Note: the PDK is modified. The flow below ran on ASAP7 with modified .lib files, in which the cells' delays, pin capacitances and power were randomly rescaled. The results are therefore not those of the original ASAP7. The other PDK files (.lef, .gds, wire RC) are unchanged.

==> config.mk <==
export PLATFORM = asap7
export DESIGN_NAME = led_pattern_gen
export DESIGN_NICKNAME = d
export VERILOG_FILES = /design/src/rtl/led_pattern_gen.sv
export SDC_FILE = /design/constraint.sdc
export NUM_CORES = 1
export LEC_CHECK = 0
export BUFFER_PORTS_ARGS = -buffer_cell BUFx2_ASAP7_75t_R
export CORE_ASPECT_RATIO = 1.75
export CORE_MARGIN = 3
export CORE_UTILIZATION = 54
export CORNER = TC
export DETAILED_ROUTE_END_ITERATION = 7
export GPL_TIMING_DRIVEN = 0
export PLACE_DENSITY = 0.79
export SETUP_SLACK_MARGIN = 5.0
export SYNTH_ARGS = -nofsm -noshare
export SYNTH_HDL_FRONTEND = slang
export SYNTH_SLANG_ARGS = --single-unit
export TC_NLDM_LIB_FILES = /design/modified/asap7sc7p5t_AO_RVT_TT_nldm_211120.lib /design/modified/asap7sc7p5t_INVBUF_RVT_TT_nldm_220122.lib /design/modified/asap7sc7p5t_OA_RVT_TT_nldm_211120.lib /design/modified/asap7sc7p5t_SIMPLE_RVT_TT_nldm_211120.lib /design/modified/asap7sc7p5t_SEQ_RVT_TT_nldm_220123.lib
==> constraint.sdc <==
# times in ps, capacitances in fF
create_clock -name sys_clk -period 290 [get_ports sys_clk]
set_input_delay 72.5 -clock sys_clk [delete_from_list [all_inputs] [get_ports sys_clk]]
set_output_delay 72.5 -clock sys_clk [all_outputs]
set_load 2 [all_outputs]
==> src/rtl/led_pattern_gen.sv <==
// N-channel LED pattern generator (off / solid / blink / chase) with step strobe.
// Define LED_PWM_EN to build the 16-level duty-cycle brightness gate on the LED outputs.
module led_pattern_gen #(
  parameter int unsigned N_LED       = 4,
  parameter int unsigned TICK_CYCLES = 5_000_000,
  parameter int unsigned RATE_W      = 4
) (
  input  logic              sys_clk,
  input  logic              rst,
  input  logic              en,
  input  logic [1:0]        mode,
  input  logic [RATE_W-1:0] rate,
  input  logic              dir,
  input  logic [3:0]        duty,
  output logic [N_LED-1:0]  led,
  output logic              step
);

  localparam int unsigned     TICK_W    = $clog2(TICK_CYCLES);
  localparam logic [TICK_W-1:0] TICK_LAST = TICK_W'(TICK_CYCLES - 1);
  localparam logic [1:0]      MODE_OFF   = 2'd0;
  localparam logic [1:0]      MODE_SOLID = 2'd1;
  localparam logic [1:0]      MODE_BLINK = 2'd2;
  localparam logic [1:0]      MODE_CHASE = 2'd3;
  localparam logic [N_LED-1:0] PAT_LSB  = N_LED'(1);
  localparam logic [N_LED-1:0] PAT_MSB  = {1'b1, {(N_LED-1){1'b0}}};

  logic [TICK_W-1:0] tick_cnt_q, tick_cnt_d;
  logic [RATE_W-1:0] step_cnt_q, step_cnt_d;
  logic              phase_q, phase_d;
  logic [N_LED-1:0]  pat_q, pat_d;
  logic [1:0]        mode_q;
  logic              en_q;
  logic [N_LED-1:0]  led_q, led_d;
  logic              step_q, step_d;

  logic              restart_c;
  logic              tick_c;
  logic              step_ev_c;
  logic [N_LED-1:0]  pat_init_c;
  logic [N_LED-1:0]  pat_rot_c;
  logic [N_LED-1:0]  pat_led_c;

  // A mode change or a fresh enable restarts counters and reloads the pattern.
  assign restart_c  = en && ((mode != mode_q) || !en_q);
  assign tick_c     = (tick_cnt_q == TICK_LAST);
  assign step_ev_c  = en && !restart_c && tick_c && (step_cnt_q >= rate);
  assign pat_init_c = dir ? PAT_MSB : PAT_LSB;
  assign pat_rot_c  = dir ? {pat_q[0], pat_q[N_LED-1:1]}
                          : {pat_q[N_LED-2:0], pat_q[N_LED-1]};

  always_comb begin
    tick_cnt_d = '0;
    step_cnt_d = '0;
    phase_d    = 1'b0;
    pat_d      = '0;
    step_d     = 1'b0;
    if (en && !restart_c) begin
      tick_cnt_d = tick_c ? '0 : tick_cnt_q + TICK_W'(1);
      if (step_ev_c)   step_cnt_d = '0;
      else if (tick_c) step_cnt_d = step_cnt_q + RATE_W'(1);
      else             step_cnt_d = step_cnt_q;
    end
    if (en) begin
      case (mode)
        MODE_BLINK: begin
          phase_d = restart_c ? 1'b1 : (phase_q ^ step_ev_c);
          step_d  = step_ev_c;
        end
        MODE_CHASE: begin
          if (restart_c)      pat_d = pat_init_c;
          else if (step_ev_c) pat_d = pat_rot_c;
          else                pat_d = pat_q;
          step_d = step_ev_c;
        end
        default: ;
      endcase
    end
  end

  // LED image follows the pattern state being loaded on this edge.
  always_comb begin
    pat_led_c = '0;
    if (en) begin
      case (mode)
        MODE_OFF:   pat_led_c = '0;
        MODE_SOLID: pat_led_c = '1;
        MODE_BLINK: pat_led_c = {N_LED{phase_d}};
        MODE_CHASE: pat_led_c = pat_d;
        default:    pat_led_c = '0;
      endcase
    end
  end

`ifdef LED_PWM_EN
  logic [3:0] pwm_cnt_q, pwm_cnt_d;

  assign pwm_cnt_d = en ? pwm_cnt_q + 4'd1 : 4'd0;
  assign led_d     = pat_led_c & {N_LED{pwm_cnt_q <= duty}};

  always_ff @(posedge sys_clk or posedge rst) begin
    if (rst) pwm_cnt_q <= 4'd0;
    else     pwm_cnt_q <= pwm_cnt_d;
  end
`else
  logic unused_duty_c;

  assign unused_duty_c = ^duty;
  assign led_d         = pat_led_c;
`endif

  always_ff @(posedge sys_clk or posedge rst) begin
    if (rst) begin
      tick_cnt_q <= '0;
      step_cnt_q <= '0;
      phase_q    <= 1'b0;
      pat_q      <= '0;
      mode_q     <= 2'd0;
      en_q       <= 1'b0;
      led_q      <= '0;
      step_q     <= 1'b0;
    end else begin
      tick_cnt_q <= tick_cnt_d;
      step_cnt_q <= step_cnt_d;
      phase_q    <= phase_d;
      pat_q      <= pat_d;
      mode_q     <= mode;
      en_q       <= en;
      led_q      <= led_d;
      step_q     <= step_d;
    end
  end

  assign led  = led_q;
  assign step = step_q;

endmodule

==> asap7_excerpts/config.mk <==
# Some lines of asap7/config.mk
# The design's config.mk overrides what is set with ?=.
export DONT_USE_CELLS          = *x1p*_ASAP7* *xp*_ASAP7*
export DONT_USE_CELLS          += SDF* ICG*
export IO_PLACER_H             ?= M4
export IO_PLACER_V             ?= M5
export PLACE_DENSITY ?= 0.60
export MIN_ROUTING_LAYER       ?= M2
export MIN_CLK_ROUTING_LAYER   ?= M4
export MAX_ROUTING_LAYER       ?= M7
==> asap7_excerpts/tech.lef <==
# Some lines of asap7/lef/asap7_tech_1x_201209.lef
LAYER M2
  TYPE ROUTING ;
  DIRECTION HORIZONTAL ;
  WIDTH 0.018 ;
  PITCH 0.045 0.036 ;
END M2
LAYER M3
  TYPE ROUTING ;
  DIRECTION VERTICAL ;
  PITCH 0.036 ;
  WIDTH 0.018 ;
END M3
LAYER M4
  TYPE ROUTING ;
  DIRECTION HORIZONTAL ;
  PITCH 0.048 ;
  WIDTH 0.024 ;
END M4
LAYER M5
  TYPE ROUTING ;
  DIRECTION VERTICAL ;
  PITCH 0.048 ;
  WIDTH 0.024 ;
END M5
LAYER M6
  TYPE ROUTING ;
  DIRECTION HORIZONTAL ;
  PITCH 0.064 ;
  WIDTH 0.032 ;
END M6
LAYER M7
  TYPE ROUTING ;
  DIRECTION VERTICAL ;
  PITCH 0.064 ;
  WIDTH 0.032 ;
  TYPE ROUTING ;
  DIRECTION VERTICAL ;
END M7
# Some lines of asap7/lef/asap7sc7p5t_28_R_1x_220121a.lef
SITE asap7sc7p5t
  CLASS CORE ;
  SIZE 0.054 BY 0.270 ;
END asap7sc7p5t
==> asap7_excerpts/setRC.tcl <==
# Some lines of asap7/setRC.tcl
# Resistance in kohm and capacitance in fF, per um of wire. Final timing uses extracted values instead.
set_layer_rc -layer M2 -resistance 4.62311E-02 -capacitance 1.84542E-01
set_layer_rc -layer M3 -resistance 3.63251E-02 -capacitance 1.53955E-01
set_layer_rc -layer M4 -resistance 2.03083E-02 -capacitance 1.89434E-01
set_layer_rc -layer M5 -resistance 1.93005E-02 -capacitance 1.71593E-01
set_layer_rc -layer M6 -resistance 1.18619E-02 -capacitance 1.76146E-01
set_layer_rc -layer M7 -resistance 1.25311E-02 -capacitance 1.47030E-01
set_wire_rc -signal -resistance 3.23151E-02 -capacitance 1.73323E-01
set_wire_rc -clock -resistance 5.13971E-02 -capacitance 1.44549E-01
==> asap7_excerpts/modified/cells.lib <==
/* Modified .lib (not the original ASAP7 values) */
/* Excerpt of the modified library that the flow read. It holds, for a selection of cell families,
   the type with the most instances after synthesis of run 1. It also covers part of the worst setup
   path after synthesis of run 1. Some of that path's arcs have their delay table, with only the
   index points near the path's slews and loads. Of an arc's conditions, only those that set its
   delay on the path are kept. Further tables are examples, with their first few index points only.
   All files have the units and conditions of the first. Other cells, attributes and tables are
   omitted. */
/* /design/modified/asap7sc7p5t_AO_RVT_TT_nldm_211120.lib (modified) */
library (asap7sc7p5t_AO_RVT_TT_nldm_211120) {
  delay_model : table_lookup;
  capacitive_load_unit (1,ff);
  leakage_power_unit : "1pW";
  time_unit : "1ps";
  voltage_unit : "1V";
  nom_voltage : 0.7;
  lu_table_template (delay_template_7x7_x1) {
    variable_1 : input_net_transition;
    variable_2 : total_output_net_capacitance;
  }
  cell (AO21x1_ASAP7_75t_R) {
    area : 0.08748;
    leakage_power () {
      value : 78.8665;
    }
    pin (Y) {
      direction : output;
      function : "(A1 * A2) + (B)";
      timing () {
        related_pin : "A1";
        timing_sense : positive_unate;
        timing_type : combinational;
        cell_rise (delay_template_7x7_x1) {
          index_1 ("5, 10");
          index_2 ("0.72, 1.44");
          values ( \
            "17.3334, 20.7354", \
            "18.4851, 21.8855" \
          );
        }
      }
    }
    pin (A1) {
      direction : input;
      capacitance : 0.383657;
      rise_capacitance : 0.383657;
      fall_capacitance : 0.377761;
    }
    pin (A2) {
      direction : input;
      capacitance : 0.393314;
      rise_capacitance : 0.393314;
      fall_capacitance : 0.393031;
    }
    pin (B) {
      direction : input;
      capacitance : 0.393809;
      rise_capacitance : 0.389512;
      fall_capacitance : 0.393809;
    }
  }
}
/* /design/modified/asap7sc7p5t_INVBUF_RVT_TT_nldm_220122.lib (modified) */
library (asap7sc7p5t_INVBUF_RVT_TT_nldm_211120) {
  lu_table_template (delay_template_7x7_x1) {
    variable_1 : input_net_transition;
    variable_2 : total_output_net_capacitance;
  }
  cell (BUFx2_ASAP7_75t_R) {
    area : 0.0729;
    leakage_power () {
      value : 96.8625;
    }
    pin (Y) {
      direction : output;
      function : "A";
      timing () {
        related_pin : "A";
        timing_sense : positive_unate;
        timing_type : combinational;
        cell_rise (delay_template_7x7_x1) {
          index_1 ("5, 10");
          index_2 ("1.44, 2.88");
          values ( \
            "14.3968, 17.2155", \
            "15.9081, 18.6676" \
          );
        }
      }
    }
    pin (A) {
      direction : input;
      capacitance : 0.395366;
      rise_capacitance : 0.395366;
      fall_capacitance : 0.39533;
    }
  }
  cell (INVx1_ASAP7_75t_R) {
    area : 0.04374;
    leakage_power () {
      value : 44.5082;
    }
    pin (Y) {
      direction : output;
      function : "!A";
      timing () {
        related_pin : "A";
        timing_sense : negative_unate;
        timing_type : combinational;
        cell_rise (delay_template_7x7_x1) {
          index_1 ("5, 10, 20");
          index_2 ("0.72, 1.44, 2.88");
          values ( \
            "6.49272, 9.25077, 14.641", \
            "8.1774, 10.9189, 16.2741", \
            "10.8976, 14.3525, 19.8947" \
          );
        }
      }
    }
    pin (A) {
      direction : input;
      capacitance : 0.595131;
      rise_capacitance : 0.595131;
      fall_capacitance : 0.594861;
    }
  }
}
/* /design/modified/asap7sc7p5t_OA_RVT_TT_nldm_211120.lib (modified) */
library (asap7sc7p5t_OA_RVT_TT_nldm_211120) {
  lu_table_template (delay_template_7x7_x1) {
    variable_1 : input_net_transition;
    variable_2 : total_output_net_capacitance;
  }
  cell (OAI21x1_ASAP7_75t_R) {
    area : 0.11664;
    leakage_power () {
      value : 77.0468;
    }
    pin (Y) {
      direction : output;
      function : "(!A1 * !A2) + (!B)";
      timing () {
        related_pin : "A1";
        timing_sense : negative_unate;
        timing_type : combinational;
        cell_rise (delay_template_7x7_x1) {
          index_1 ("5, 10, 20");
          index_2 ("0.72, 1.44, 2.88");
          values ( \
            "8.88518, 11.336, 16.2", \
            "10.1898, 12.6652, 17.5599", \
            "12.8959, 15.4998, 20.4115" \
          );
        }
      }
    }
    pin (A1) {
      direction : input;
      capacitance : 1.12352;
      rise_capacitance : 1.12352;
      fall_capacitance : 1.10802;
    }
    pin (A2) {
      direction : input;
      capacitance : 0.962022;
      rise_capacitance : 0.962022;
      fall_capacitance : 0.961946;
    }
    pin (B) {
      direction : input;
      capacitance : 1.2632;
      rise_capacitance : 1.26104;
      fall_capacitance : 1.2632;
    }
  }
}
/* /design/modified/asap7sc7p5t_SIMPLE_RVT_TT_nldm_211120.lib (modified) */
library (asap7sc7p5t_SIMPLE_RVT_TT_nldm_211120) {
  lu_table_template (delay_template_7x7_x1) {
    variable_1 : input_net_transition;
    variable_2 : total_output_net_capacitance;
  }
  power_lut_template (power_template_7x7_x1) {
    variable_1 : input_transition_time;
    variable_2 : total_output_net_capacitance;
  }
  cell (AND2x4_ASAP7_75t_R) {
    area : 0.1458;
    pin (Y) {
      direction : output;
      function : "(A * B)";
      timing () {
        related_pin : "B";
        timing_sense : positive_unate;
        timing_type : combinational;
        cell_rise (delay_template_7x7_x1) {
          index_1 ("5, 10, 20, 40");
          index_2 ("2.88, 5.76");
          values ( \
            "12.8862, 15.3651", \
            "13.9234, 16.3938", \
            "16.1302, 18.5943", \
            "19.5081, 22.0338" \
          );
        }
      }
    }
    pin (A) {
      direction : input;
      capacitance : 0.828484;
      rise_capacitance : 0.828484;
      fall_capacitance : 0.810113;
    }
    pin (B) {
      direction : input;
      capacitance : 0.798998;
      rise_capacitance : 0.798215;
      fall_capacitance : 0.798998;
    }
  }
  cell (AND3x1_ASAP7_75t_R) {
    area : 0.08748;
    leakage_power () {
      value : 48.3648;
    }
    pin (Y) {
      direction : output;
      function : "(A * B * C)";
      internal_power () {
        related_pin : "C";
        rise_power (power_template_7x7_x1) {
          index_1 ("5, 10");
          index_2 ("0.72, 1.44");
          values ( \
            "0.0817273, 0.0852924", \
            "0.0790398, 0.0824415" \
          );
        }
      }
    }
    pin (A) {
      direction : input;
      capacitance : 0.477702;
      rise_capacitance : 0.477173;
      fall_capacitance : 0.477702;
    }
    pin (B) {
      direction : input;
      capacitance : 0.447942;
      rise_capacitance : 0.447942;
      fall_capacitance : 0.438292;
    }
    pin (C) {
      direction : input;
      capacitance : 0.447355;
      rise_capacitance : 0.447355;
      fall_capacitance : 0.436814;
    }
  }
  cell (NAND2x1_ASAP7_75t_R) {
    area : 0.08748;
    leakage_power () {
      value : 47.4425;
    }
    pin (Y) {
      direction : output;
      function : "(!A) + (!B)";
      timing () {
        related_pin : "A";
        timing_sense : negative_unate;
        timing_type : combinational;
        cell_rise (delay_template_7x7_x1) {
          index_1 ("5, 10, 20");
          index_2 ("0.72, 1.44");
          values ( \
            "10.6884, 13.7415", \
            "12.4553, 15.6086", \
            "16.2232, 19.3171" \
          );
        }
      }
      internal_power () {
        related_pin : "B";
        rise_power (power_template_7x7_x1) {
          index_1 ("5, 10, 20");
          index_2 ("0.72, 1.44, 2.88");
          values ( \
            "0.133788, 0.13911, 0.14342", \
            "0.128524, 0.132694, 0.137517", \
            "0.123317, 0.12649, 0.131296" \
          );
        }
      }
    }
    pin (A) {
      direction : input;
      capacitance : 0.693128;
      rise_capacitance : 0.693128;
      fall_capacitance : 0.66778;
    }
    pin (B) {
      direction : input;
      capacitance : 0.693232;
      rise_capacitance : 0.69219;
      fall_capacitance : 0.693232;
    }
  }
  cell (NOR2x1_ASAP7_75t_R) {
    area : 0.08748;
    leakage_power () {
      value : 41.852;
    }
    pin (Y) {
      direction : output;
      function : "(!A * !B)";
      timing () {
        related_pin : "B";
        timing_sense : negative_unate;
        timing_type : combinational;
        cell_rise (delay_template_7x7_x1) {
          index_1 ("10, 20, 40, 80");
          index_2 ("0.72, 1.44, 2.88");
          values ( \
            "6.50801, 8.5287, 12.3095", \
            "8.22619, 10.6029, 14.4874", \
            "10.5027, 13.6773, 18.6666", \
            "13.3332, 17.6599, 24.3215" \
          );
        }
      }
    }
    pin (A) {
      direction : input;
      capacitance : 0.700952;
      rise_capacitance : 0.67462;
      fall_capacitance : 0.700952;
    }
    pin (B) {
      direction : input;
      capacitance : 0.712026;
      rise_capacitance : 0.712026;
      fall_capacitance : 0.710297;
    }
  }
  cell (OR3x1_ASAP7_75t_R) {
    area : 0.08748;
    leakage_power () {
      value : 45.4418;
    }
    pin (Y) {
      direction : output;
      function : "(A) + (B) + (C)";
    }
    pin (A) {
      direction : input;
      capacitance : 0.490952;
      rise_capacitance : 0.490952;
      fall_capacitance : 0.489212;
    }
    pin (B) {
      direction : input;
      capacitance : 0.459041;
      rise_capacitance : 0.449647;
      fall_capacitance : 0.459041;
    }
    pin (C) {
      direction : input;
      capacitance : 0.459279;
      rise_capacitance : 0.449008;
      fall_capacitance : 0.459279;
    }
  }
  cell (OR4x1_ASAP7_75t_R) {
    area : 0.10206;
    pin (Y) {
      direction : output;
      function : "(A) + (B) + (C) + (D)";
      timing () {
        related_pin : "D";
        timing_sense : positive_unate;
        timing_type : combinational;
        cell_fall (delay_template_7x7_x1) {
          index_1 ("20, 40");
          index_2 ("1.44, 2.88");
          values ( \
            "43.6281, 50.2253", \
            "47.0284, 53.5922" \
          );
        }
      }
    }
    pin (A) {
      direction : input;
      capacitance : 0.494825;
      rise_capacitance : 0.494825;
      fall_capacitance : 0.491773;
    }
    pin (B) {
      direction : input;
      capacitance : 0.45804;
      rise_capacitance : 0.449091;
      fall_capacitance : 0.45804;
    }
    pin (C) {
      direction : input;
      capacitance : 0.454655;
      rise_capacitance : 0.445734;
      fall_capacitance : 0.454655;
    }
    pin (D) {
      direction : input;
      capacitance : 0.470803;
      rise_capacitance : 0.460477;
      fall_capacitance : 0.470803;
    }
  }
  cell (TIEHIx1_ASAP7_75t_R) {
    area : 0.04374;
    leakage_power () {
      value : 0.447185;
    }
    pin (H) {
      direction : output;
      function : "1";
    }
  }
  cell (XNOR2x1_ASAP7_75t_R) {
    area : 0.17496;
    pin (Y) {
      direction : output;
      function : "(A * B) + (!A * !B)";
      timing () {
        related_pin : "B";
        timing_sense : positive_unate;
        timing_type : combinational;
        when : "A";
        cell_rise (delay_template_7x7_x1) {
          index_1 ("10, 20");
          index_2 ("0.72, 1.44, 2.88");
          values ( \
            "11.8964, 13.1016, 15.1612", \
            "13.2407, 14.4174, 16.4831" \
          );
        }
      }
    }
    pin (A) {
      direction : input;
      capacitance : 1.01811;
      rise_capacitance : 0.995861;
      fall_capacitance : 1.01811;
    }
    pin (B) {
      direction : input;
      capacitance : 1.01595;
      rise_capacitance : 1.00864;
      fall_capacitance : 1.01595;
    }
  }
  cell (XOR2x2_ASAP7_75t_R) {
    area : 0.16038;
    leakage_power () {
      value : 131.612;
    }
    pin (Y) {
      direction : output;
      function : "(A * !B) + (!A * B)";
    }
    pin (A) {
      direction : input;
      capacitance : 0.616961;
      rise_capacitance : 0.562228;
      fall_capacitance : 0.616961;
    }
    pin (B) {
      direction : input;
      capacitance : 0.651261;
      rise_capacitance : 0.651261;
      fall_capacitance : 0.646106;
    }
  }
}
/* /design/modified/asap7sc7p5t_SEQ_RVT_TT_nldm_220123.lib (modified) */
library (asap7sc7p5t_SEQ_RVT_TT_nldm_220123) {
  lu_table_template (delay_template_7x7) {
    variable_1 : input_net_transition;
    variable_2 : total_output_net_capacitance;
  }
  power_lut_template (passive_power_template_7x1) {
    variable_1 : input_transition_time;
  }
  cell (DFFASRHQNx1_ASAP7_75t_R) {
    area : 0.37908;
    leakage_power () {
      value : 253.928;
    }
    pin (QN) {
      direction : output;
      function : "IQN";
      timing () {
        related_pin : "CLK";
        timing_sense : non_unate;
        timing_type : rising_edge;
        cell_fall (delay_template_7x7) {
          index_1 ("5, 10, 20");
          index_2 ("0.72, 1.44, 2.88");
          values ( \
            "37.1446, 41.2744, 47.7234", \
            "38.3597, 42.4991, 48.9512", \
            "40.7435, 44.884, 51.3374" \
          );
        }
      }
    }
    pin (CLK) {
      direction : input;
      capacitance : 0.439754;
      rise_capacitance : 0.439754;
      fall_capacitance : 0.438041;
      internal_power () {
        when : "(!D * !RESETN * !SETN * !QN)";
        rise_power (passive_power_template_7x1) {
          index_1 ("5, 10");
          values ( \
            "0.226962, 0.224492" \
          );
        }
      }
    }
    pin (D) {
      direction : input;
      capacitance : 0.533595;
      rise_capacitance : 0.533595;
      fall_capacitance : 0.530817;
    }
    pin (RESETN) {
      direction : input;
      capacitance : 0.7028;
      rise_capacitance : 0.7028;
      fall_capacitance : 0.700458;
    }
    pin (SETN) {
      direction : input;
      capacitance : 1.02548;
      rise_capacitance : 1.02338;
      fall_capacitance : 1.02548;
    }
    ff (IQN,IQNN) {
      clear : "!SETN";
      clocked_on : "CLK";
      next_state : "!D";
      preset : "!RESETN";
    }
  }
}
The following results are with the modified .lib, not the original.
Word-level counts from Yosys, hierarchy flattened
Index checks and enable logic that the tools add are counted.
W data, S select, Z words.
{ "word_totals": {"regBits": 40, "word_cells": 45, "out_inout_bits": 5} }
{ "classes": {"n_eq_ne": 6, "n_addsub": 2, "reduce_logical": 9, "n_bitwise": 1, "n_mux": 18, "order_cmp": 1} }
{ "ops": {"columns": ["operator", "count"], "rows": [
  ["$mux W23", 2],
  ["$mux W4", 10],
  ["$add A23 B1 Y23 const B", 1],
  ["$eq A23 B23 Y1 const B", 1],
  ["$pmux W4 S4", 1],
  ["$mux W1", 5],
  ["$add A4 B1 Y4 const B", 1],
  ["$eq A2 B2 Y1 const B", 2],
  ["$ge A4 B4 Y1", 1],
  ["$logic_and A1 B1 Y1", 4],
  ["$ne A3 B3 Y1 const B", 1],
  ["$eq A2 B1 Y1 const B", 1],
  ["$logic_not A1 Y1", 2],
  ["$logic_not A2 Y1", 1],
  ["$ne A2 B2 Y1", 1],
  ["$reduce_or A2 Y1", 1],
  ["$logic_or A1 B1 Y1", 1],
  ["$xor A1 B1 Y1", 1]
]} }

Depth between registers and ports, before layout
Gate-level depths: netlist of run 1.
{ "depth": {"depth_word": 13, "depth_mapped": 10} }

Worst setup path before layout of run 1
Ideal clock, no wire load.
{ "synth_timing": {"path_type": "register to register", "from": "register tick_cnt_q[2]", "to": "register tick_cnt_q[22]", "path_stages_with_launch": 8, "t_arrival_ps": 276.8, "setup_ps": 12.9, "t_required_ps": 277.1, "setup_slack_ps": 0.3, "path_cell_list": "DFFASRHQNx1 -> OR5x1 -> OR3x1 -> OR4x1 -> OR4x1 -> NOR2x1 -> XNOR2x1 -> AND2x4"} }
{ "synth_between": {"elab_chain_len": 3, "word_cells_on_any_way": 4} }
{ "synth_rtl": {"columns": ["item", "line", "rtl"], "rows": [
  ["from (decl)", "28", "logic [TICK_W-1:0] tick_cnt_q, tick_cnt_d;"],
  ["from (signal assigned)", "123", "tick_cnt_q <= tick_cnt_d;"],
  ["$add A23 B1 Y23 or $eq A23 B23 Y1 (tied branches)", "59, 46", null],
  ["$mux W23 *", "59", "tick_cnt_d = tick_c ? '0 : tick_cnt_q + TICK_W'(1);"],
  ["$mux W23 *", "58", "if (en && !restart_c) begin"],
  ["via tick_cnt_d[22]", "28", null]
]} }
The timed path passes the listed nets; every way through them passes the cells marked *.
A chain may end at the register's enable or synchronous reset.

Final worst setup path of run 1
{ "layout_timing": {"from": "register tick_cnt_q[0]", "to": "register tick_cnt_q[22]"} }
The elaborated chain is that of the path after synthesis.

The excerpt's cells in the synthesized netlist of run 1
{ "synth_cells_by_type": {"columns": ["lib_cell", "count", "area_um2"], "rows": [
  ["DFFASRHQNx1", 40, 15.163],
  ["AND3x1", 27, 2.362],
  ["INVx1", 23, 1.006],
  ["NAND2x1", 19, 1.662],
  ["BUFx2", 14, 1.021],
  ["OR3x1", 13, 1.137],
  ["OAI21x1", 9, 1.050],
  ["NOR2x1", 8, 0.700],
  ["AO21x1", 6, 0.525],
  ["XOR2x2", 5, 0.802],
  ["OR4x1", 5, 0.510],
  ["XNOR2x1", 1, 0.175],
  ["AND2x4", 1, 0.146],
  ["TIEHIx1", 1, 0.044],
  ["types not in the excerpt (11)", 46, 4.943],
  ["all cells", 218, 31.245]
]} }

Slew, load and delay along the worst setup path after synthesis of run 1
Ideal clock, no wire load.
{ "synth_launch": {"path_type": "register to register", "launch_clk_at_ps": 0.0} }
{ "synth_path_arcs": {"columns": ["lib_cell", "pins", "edges", "input_slew_ps", "fanout", "load_cap_fF", "cell_delay_ps", "t_out_ps"], "rows": [
  ["DFFASRHQNx1", "CLK -> QN", "rise -> fall", 0.0, 3, 2.11, 43.1, 43.1],
  ["OR5x1", "C -> Y", "fall -> fall", 23.1, 5, 2.73, 57.8, 100.9],
  ["OR3x1", "B -> Y", "fall -> fall", 30.5, 7, 3.39, 44.7, 145.6],
  ["OR4x1", "B -> Y", "fall -> fall", 29.5, 5, 2.98, 50.8, 196.4],
  ["OR4x1", "D -> Y", "fall -> fall", 29.4, 3, 1.79, 46.8, 243.2],
  ["NOR2x1", "B -> Y", "fall -> rise", 21.6, 1, 1.01, 9.4, 252.6],
  ["XNOR2x1", "B -> Y", "rise -> rise", 11.3, 1, 0.80, 12.2, 264.8],
  ["AND2x4", "B -> Y", "rise -> rise", 10.2, 1, 0.53, 12.0, 276.8]
]} }
{ "synth_path_end": {"t_arrival_ps": 276.8, "t_required_ps": 277.1, "setup_slack_ps": 0.3} }

The following results are with the modified .lib, not the original.
==> results.md, run 1 <==
- Worst slew pin tran: 74.48 ps
- Die area: 188.7 um2
- Share of cells above drive strength 1: 0.2921
- Combinational power share: 0.132
- Mean Syn Cell Area: 0.1433 um2
- Simple-gate portion of the synthesized area: 0.2930
- Top FF cell, synth: DFFASRHQNx1
- Synth Register Bits: 40
- Placer Congestion: 0.5003
- Hold Buf Count CTS: 0
- Antenna cells: 0
- Core box area: 55.64 um2
- Clock latency on the worst-skew pair: 43 ps
- Utilization after layout: 0.6908
- Post-synthesis adder-cell area fraction: 0
- Worst vdd ir: 5267 uV
- Status: finished clean
- Minimum clock period: 281.2 ps
- Number of global-route vias before repair: 2029
- Layout Nets: 304
- Clock transition at path regs: 32 ps
- Clock Skew: 4.652 ps
- Die W: 11.75 um
- Post-Synthesis Cells: 218
- Final Cycle Share: 0.9698
- Final wirelength: 570 um
- Max-slew headroom: 0.7673
- Grt ovf: 0
- Ys Warns: 1
- Pleak: 0.01816 uW
- H-tree levels: 2
- Clock buffer depth: 2
- Die H: 16.06 um
- P_sw: 69.85 uW
- Startpoint Class: register
- M3 WL: 336 um
- Post-route insts no fill: 363
- Area grow syn2layout: 23.00%
- Sequential fraction of the synthesis area: 0.4853
- Port buffer count: 14
- # IOs: 19
- Flop pwr share: 0.385
- CP Class: register to register
- Antenna Violating Nets Remaining: 0
- Largest net degree at the start of global routing: 41
- All-Layer GR Usage: 0.03675
- RSZ-0062 raised after global routing: true
- Final setup vio count: 0
- Ys async rst share: 1.000
- Final Hold Vio Count: 0
- FF-to-FF path depth: 7
- M4 WL: 27 um
- HP Class: input port to register
- Internal: 140.8 uW
- TritonRoute pass-1 iters: 2
- Vias: 2135
- CP required: 321 ps
- Commonest cells after routing, fill and taps aside: DFFASRHQNx1, TIEHIx1, BUFx2
- Site row count: 36
- Initial Util: 0.5616
- Critical Path AT: 312 ps
- DR vias/cell: 5.882
- Largest family of logic cells by synthesized area: simple AND/OR/NAND/NOR gates
- Num CTS Buffers: 5
- DRC Markers: 0
- Mapped Area: 31.25 um2
- Post-DP HPWL: 412.4 um
- Max-Cap Viols: 0
- CTS Root Buffer Type: BUFx2
- Switching Fraction: 0.3315
- # clock sinks: 40
- Crit end category: register
- XOR/XNOR Fraction of Synth Area: 0.04666
- First-pass GRT wire length: 923 um
- Final Max Tran Viols: 0
- Cell area power density: 5483 mW/mm2
- CTS tree: built
- Clock power share: 0.483
- Fmax achieved: 3556 MHz
- Routed wire per std cell: 1.570 um
- Dpl cells: 343
- Critical Path Fanout Max: 5
- Worst Hold Depth: 1
- M2 WL: 188 um
- Compound-Gate Fraction of Synth Area: 0.1087
- Yosys cell types: 25
- Starting DRT DRC Count: 23
## cell families after synthesis
family	after synthesis
AND/OR/NAND/NOR	100
buffers and inverters	37
XOR/XNOR	9
AO/OA/AOI/OAI	31
other	1
flip-flops	40
## worst max-delay path: stages, from the launching register on
cell and delay, ps:
DFFASRHQNx1 47, OR5x1 54, OR3x2 43, OR4x1 43, OR4x1 46, NOR2x1 10
XNOR2x1 12, AND2x4 12
## per-layer routing
layer  share of wire  vias up  track usage
M3              0.59       83      0.08872
M6                 0        0            0
M5             0.032        0      0.01229
M1                 -      829            -
M4             0.047       12     0.009155
M2              0.33     1211      0.06521
M7                 0        -            0
## power groups by stage
stage	Combinational [uW]	Clock (uW)	Sequential, uW
2_1_floorplan	19.1	0	83.9
3_3_place_gp	24.9	0	84.0
3_5_place_dp	25.1	0	84.1
4_1_cts	25.7	102	81.1
5_1_grt	29.6	106	81.1
6_report	27.8	102	81.0
## final cells by class
type                            instances  area [um2]
Multi-Input combinational cell        140       14.03
Buffer                                 14       1.021
Timing Repair Buffer                   26       2.420
Clock inverter                          2      0.1458
Clock buffer                            6      0.8019
Inverter                               23       1.006
Sequential cell                        40       15.16
Tie cell                               40       1.750
Fill cell                             316       17.20
Tap cell                               72       2.100
## registers in the layout, summed over array words and instances (netlist names)
register,flops
tick_cnt_q,23
led,4
pat_q,4
step_cnt_q,4
mode_q,2
en_q,1
phase_q,1
step,1
## cells in the mapped netlist (all sizes together), types with 5 or more instances
master / instances / share of area
AND2: 9 / 0.027
NAND2: 19 / 0.053
AND3: 27 / 0.076
OAI21: 9 / 0.034
BUF: 14 / 0.033
OR4: 5 / 0.016
OA21: 7 / 0.023
XOR2: 5 / 0.026
INV: 23 / 0.032
AO21: 6 / 0.017
DFFASRHQN: 40 / 0.49
NOR2: 8 / 0.022
OR3: 13 / 0.036
OR2: 9 / 0.025
## worst paths after layout
path	start	endpoint	slack [ps]
max reg2reg	tick_cnt_q[0]$_DFF_PP0_	tick_cnt_q[22]$_DFF_PP0_	9
max in group asynchronous	rst	tick_cnt_q[9]$_DFF_PP0_	171
min in group asynchronous	rst	led[0]$_DFF_PP0_	45
min reg2reg	tick_cnt_q[22]$_DFF_PP0_	tick_cnt_q[22]$_DFF_PP0_	47
max	tick_cnt_q[0]$_DFF_PP0_	tick_cnt_q[22]$_DFF_PP0_	9
min	en	en_q$_DFF_PP0_	31
## what timing repair did
item	4_1_cts	5_1_grt
pin swaps	2	4
gates cloned	0	0
setup buffers	7	3
gates resized for setup	1	0
endpoints found under the setup margin	3	3
## stage by stage
step	setup WS, ps	setup TNS, ps	hold WS [ps]	instance area (um2)	total power (uW)
after global routing	3.876	0	28.92	38.43	217.0
after detailed placement	-22.15	-94.47	48.81	36.07	109.1
after floorplan	0.7450	0	46.85	32.95	103.0
final	8.752	0	30.73	38.43	210.7
after CTS	5.060	0	30.29	37.65	209.3
after global placement	-20.57	-84.05	48.33	36.07	108.9
No activity file was read; power rests on OpenSTA's default activity.
==> run 2: changes to the inputs <==
Settings changed: PLACE_DENSITY 0.79 to 0.78.
The following results are with the modified .lib, not the original.
==> results.md, run 2 (same netlist as run 1, synthesis figures left out) <==
- Layout Nets: 302 (-0.66%)
- Core box area: 55.64 um2 (unchanged)
- Pleak: 0.01800 uW (-0.88%)
- HP Class: input port to register
- Cell area power density: 5645 mW/mm2 (+3.0%)
- Clock buffer depth: 2 (unchanged)
- Final Hold Vio Count: 0 (unchanged)
- Max-slew headroom: 0.7738 (+0.006554)
- Max layer used: M5
- M4 WL: 32 um (+19%)
- Max FFs per register: 23 (unchanged)
- H-tree levels: 2 (unchanged)
- Clock latency on the worst-skew pair: 45 ps (about the same)
- Worst vdd ir: 3334 uV (-37%)
- Max-Cap Viols: 0 (unchanged)
- Post-DP HPWL: 418.4 um (+1.5%)
- Die W: 11.75 um (unchanged)
- Crit end category: register
- Hold Buf Count CTS: 0 (unchanged)
- Final Max Tran Viols: 0 (unchanged)
- M2 WL: 181 um (-3.7%)
- Final Cycle Share: 0.9576 (-0.01219)
- M3 WL: 337 um (+0.30%)
- Largest net degree at the start of global routing: 41 (unchanged)
- # IOs: 19 (unchanged)
- Antenna Violating Nets Remaining: 0 (unchanged)
- Commonest cells after routing, fill and taps aside: DFFASRHQNx1, TIEHIx1, BUFx2
- Fmax achieved: 3601 MHz (+1.3%)
- Utilization after layout: 0.6889 (-0.001835)
- All-Layer GR Usage: 0.03721 (+0.0004523)
- Largest Register: tick_cnt_q
- CP Class: register to register
- Starting DRT DRC Count: 59 (+160%)
- CTS tree: built
- Status: finished clean
- Routed wire per std cell: 1.582 um (+0.73%)
- First-pass GRT wire length: 927 um (+0.43%)
- DR vias/cell: 5.837 (-0.76%)
- CTS Root Buffer Type: BUFx2
- # clock sinks: 40 (unchanged)
- Startpoint Class: register
- Die area: 188.7 um2 (unchanged)
- Dpl cells: 343 (unchanged)
- Overall power: 216.4 uW (+2.7%)
- Critical Path AT: 310 ps (-2 ps)
- Number of global-route vias before repair: 2021 (-0.39%)
- Post-route insts no fill: 361 (-0.55%)
- Num CTS Buffers: 5 (unchanged)
- Minimum clock period: 277.7 ps (-3.536 ps)
- Share of cells above drive strength 1: 0.2872 (-0.004899)
- Clock Skew: 4.635 ps (-0.01708 ps)
- Initial Util: 0.5616 (unchanged)
- CP required: 323 ps (about the same)
- Worst slew pin tran: 72.38 ps (-2.097 ps)
- Final wirelength: 571 um (+0.18%)
- Final setup vio count: 0 (unchanged)
- Port buffer count: 14 (unchanged)
- Grt ovf: 0 (unchanged)
- Site row count: 36 (unchanged)
- RSZ-0062 raised after global routing: false
- Vias: 2107 (-1.3%)
- DRC Markers: 0 (unchanged)
- Die H: 16.06 um (unchanged)
- TritonRoute pass-1 iters: 2 (unchanged)
- Antenna cells: 0 (unchanged)
- Placer Congestion: 0.4928 (-1.5%)
- Area grow syn2layout: 22.68%
- Critical Path Fanout Max: 3 (-2)
- Clock transition at path regs: 34 ps (+2 ps)
==> run 2: path summary, 6_finish.rpt <==
path / start / end / slack [ps] / depth (start not counted)
setup / recovery: tick_cnt_q[0]$_DFF_PP0_ / tick_cnt_q[22]$_DFF_PP0_ / 12 / 7
hold / removal: en / en_q$_DFF_PP0_ / 29 / 1
setup reg to reg: tick_cnt_q[0]$_DFF_PP0_ / tick_cnt_q[22]$_DFF_PP0_ / 12 / 7
hold reg to reg: tick_cnt_q[22]$_DFF_PP0_ / tick_cnt_q[22]$_DFF_PP0_ / 47 / 2
max in group asynchronous: rst / tick_cnt_q[8]$_DFF_PP0_ / 177 / 4
min in group asynchronous: rst / pat_q[3]$_DFF_PP0_ / 44 / 2
==> run 2: cell type report <==
class,count,area (um2)
inverter,23,1.006
sequential,40,15.16
tap,72,2.100
clock inverter,2,0.2041
timing repair buffer,24,2.245
clock buffer,6,0.8019
tie,40,1.750
multi-input combinational,140,14.03
buffer,14,1.035
fill,299,17.31
==> run 2: power breakdown <==
| part | leakage [uW] | switching, uW | internal, uW | total, uW |
|---|---|---|---|---|
| Sequential | 0.00509 | 0.733 | 80.2 | 81.0 |
| Clock | 0.000973 | 57.1 | 50.8 | 108 |
| Combinational | 0.0119 | 16.0 | 11.5 | 27.5 |
| Total | 0.0180 | 73.8 | 143 | 216 |
==> run 2: stage by stage <==
stage,instance area (um2),setup TNS [ps],hold slack [ps],worst slack (ps)
2_1_floorplan,32.95,0,46.85,0.7450
3_3_place_gp,36.07,-85.78,48.39,-21.20
3_5_place_dp,36.07,-90.27,49.03,-23.88
4_1_cts,37.79,0,28.43,11.36
5_1_grt,38.33,0,26.72,7.461
6_report,38.33,0,29.11,12.29
==> run 2: what timing repair did <==
| action | 4_1_cts | 5_1_grt |
|---|---|---|
| pin swaps | 3 | 0 |
| setup buffers | 8 | 0 |
| gates resized for setup | 1 | 1 |
| endpoints found under the setup margin | 3 | 4 |
==> run 2: layer usage <==
metal | up-vias | global-route usage
M3 | 90 | 0.08779
M4 | 15 | 0.009368
M2 | 1177 | 0.06712
M1 | 825 | -
M7 | - | 0
M6 | 0 | 0
M5 | 0 | 0.01375
==> run 2: critical path, cell delays in order (launching register included) <==
cell and delay [ps]:
DFFASRHQNx1 47, OR5x1 54, OR3x2 40, OR4x1 43, OR4x1 47, NOR2x1 10
XNOR2x1 12, AND2x4 12
==> run 3: changes to the inputs <==
Settings changed: CAP_MARGIN set to 10, PLACE_DENSITY 0.78 to 0.86, SETUP_SLACK_MARGIN 5.0 to 15.0.
The following results are with the modified .lib, not the original.
==> results.md, run 3 (same netlist as run 1, synthesis figures left out) <==
- Startpoint Class: register
- Hold Buf Count CTS: 0 (unchanged)
- Fmax achieved: 3649 MHz (+1.3%)
- Clock power share: 0.484 (-0.015)
- Port buffer count: 14 (unchanged)
- Minimum clock period: 274.1 ps (-3.630 ps)
- Num CTS Buffers: 5 (unchanged)
- Dpl cells: 343 (unchanged)
- Clock Skew: 4.318 ps (-0.3168 ps)
- Critical Path AT: 304 ps (-6 ps)
- Max-Cap Viols: 0 (unchanged)
- CTS tree: built
- Starting DRT DRC Count: 43 (-27%)
- Clock buffer depth: 2 (unchanged)
- Layout fillers: 303 (+1.3%)
- Internal: 140.9 uW (-1.2%)
- Antenna cells: 0 (unchanged)
- Worst vdd ir: 4255 uV (+28%)
- Min Hold Slack: 30.63 ps (+1.519 ps)
- Top delay family on crit path: simple AND/OR/NAND/NOR gates
- Status: finished clean
- Initial Util: 0.5616 (unchanged)
- RSZ-0062 raised after global routing: true
- Vias: 2112 (+0.24%)
- Grt ovf: 0 (unchanged)
- Pleak: 0.01855 uW (+3.0%)
- CP required: 320 ps (-3 ps)
- Cell area power density: 5457 mW/mm2 (-3.3%)
- Max-slew headroom: 0.7575 (-0.01634)
- Final Cycle Share: 0.9451 (-0.01252)
- CP Cell Sequence: OR5x1 > OR3x2 > OR4x1 > BUFx3 > OR3x1 > NAND2x1 > AND3x1
- Clock latency on the worst-skew pair: 43 ps (-2 ps)
- Die W: 11.75 um (unchanged)
- Largest net degree at the start of global routing: 41 (unchanged)
- Worst slew pin tran: 77.61 ps (+5.228 ps)
- Critical Path Fanout Max: 2 (-1)
- All-Layer GR Usage: 0.03694 (-0.0002703)
- Max FFs per register: 23 (unchanged)
- HP Class: input port to register
- Number of global-route vias before repair: 2067 (+2.3%)
- # clock sinks: 40 (unchanged)
- Final wirelength: 566 um (-0.88%)
- # IOs: 19 (unchanged)
- H-tree levels: 2 (unchanged)
- Clock transition at path regs: 32 ps (-2 ps)
- DR vias/cell: 5.802 (-0.59%)
- Site row count: 36 (unchanged)
- Core box area: 55.64 um2 (unchanged)
- Share of cells above drive strength 1: 0.2945 (+0.007323)
- Utilization after layout: 0.6939 (+0.004979)
- Post-DP HPWL: 410.9 um (-1.8%)
- First-pass GRT wire length: 927 um (unchanged)
- P_sw: 69.79 uW (-5.5%)
- Layout Nets: 305 (+0.99%)
- Critical path's slowest cell: OR5x1
- CP Class: register to register
- Final setup vio count: 0 (unchanged)
- TritonRoute pass-1 iters: 3 (+1)
- Crit end category: register
- Largest Register: tick_cnt_q
- Crit path buf inv count: 1 (+1)
- Die H: 16.06 um (unchanged)
- Commonest cells after routing, fill and taps aside: DFFASRHQNx1, TIEHIx1, BUFx2
- Routed wire per std cell: 1.555 um (-1.7%)
- Placer Congestion: 0.4803 (-2.5%)
- CP max stage delay: 53 ps (about the same)
- Antenna Violating Nets Remaining: 0 (unchanged)
- Switching Fraction: 0.3313 (-0.009979)
- Combinational power share: 0.131 (+0.004)
- Place WS: -22.18 ps (+1.699 ps)
- Final Max Tran Viols: 0 (unchanged)
- Post-route insts no fill: 364 (+0.83%)
- Die area: 188.7 um2 (unchanged)
- Flop pwr share: 0.385 (+0.011)
- DRC Markers: 0 (unchanged)
- CTS Root Buffer Type: BUFx2
- Overall power: 210.7 uW (-2.6%)
- Area grow syn2layout: 23.56%
- Final Hold Vio Count: 0 (unchanged)
- Final Worst Setup Slack: 15.92 ps (+3.630 ps)
==> run 3: power by group through the flow <==
stage / Sequential (uW) / Combinational, uW / Clock (uW)
after CTS: 81.1 / 25.6 / 103
after global routing: 81.1 / 29.4 / 106
after detailed placement: 84.1 / 25.1 / 0
after global placement: 84.0 / 24.9 / 0
after floorplan: 83.9 / 19.1 / 0
final: 81.0 / 27.6 / 102
==> run 3: per-stage QoR <==
| stage | TNS, ps | instance area [um2] |
|---|---|---|
| 3_5_place_dp | -67.94 | 36.09 |
| 4_1_cts | 0 | 37.75 |
| 2_1_floorplan | 0 | 32.97 |
| 6_report | 0 | 38.61 |
| 5_1_grt | 0 | 38.61 |
| 3_3_place_gp | -56.99 | 36.09 |
==> run 3: path summary, 6_finish.rpt <==
check	start	to	slack, ps	cells past startpoint
setup / recovery	tick_cnt_q[1]$_DFF_PP0_	tick_cnt_q[20]$_DFF_PP0_	16	7
hold / removal	en	en_q$_DFF_PP0_	31	1
setup reg to reg	tick_cnt_q[1]$_DFF_PP0_	tick_cnt_q[20]$_DFF_PP0_	16	7
hold reg to reg	tick_cnt_q[4]$_DFF_PP0_	tick_cnt_q[4]$_DFF_PP0_	47	2
max in group asynchronous	rst	tick_cnt_q[7]$_DFF_PP0_	191	3
min in group asynchronous	rst	phase_q$_DFF_PP0_	46	2
==> run 3: layout make-up <==
| class | count | area [um2] | share of cell area |
|---|---|---|---|
| sequential | 40 | 15.16 | 0.3927 |
| buffer | 14 | 1.108 | 0.02870 |
| clock inverter | 2 | 0.1458 | 0.003776 |
| timing repair buffer | 27 | 2.508 | 0.06495 |
| multi-input combinational | 140 | 14.03 | 0.3633 |
| tap | 72 | 2.100 | 0.05438 |
| inverter | 23 | 1.006 | 0.02606 |
| clock buffer | 6 | 0.8019 | 0.02077 |
| tie | 40 | 1.750 | 0.04532 |
==> run 3: layer usage <==
metal / GRT usage / wire length, um
M7: 0 / 0
M6: 0 / 0
M5: 0.01563 / 23
M4: 0.007877 / 29
M3: 0.08669 / 330
M2: 0.06673 / 183
==> run 3: what timing repair did <==
item | 4_1_cts | 5_1_grt
pin swaps | 4 | 4
setup endpoints to repair | 5 | 7
setup buffers | 8 | 3
cloned | 0 | 0
gates resized for setup | 1 | 3
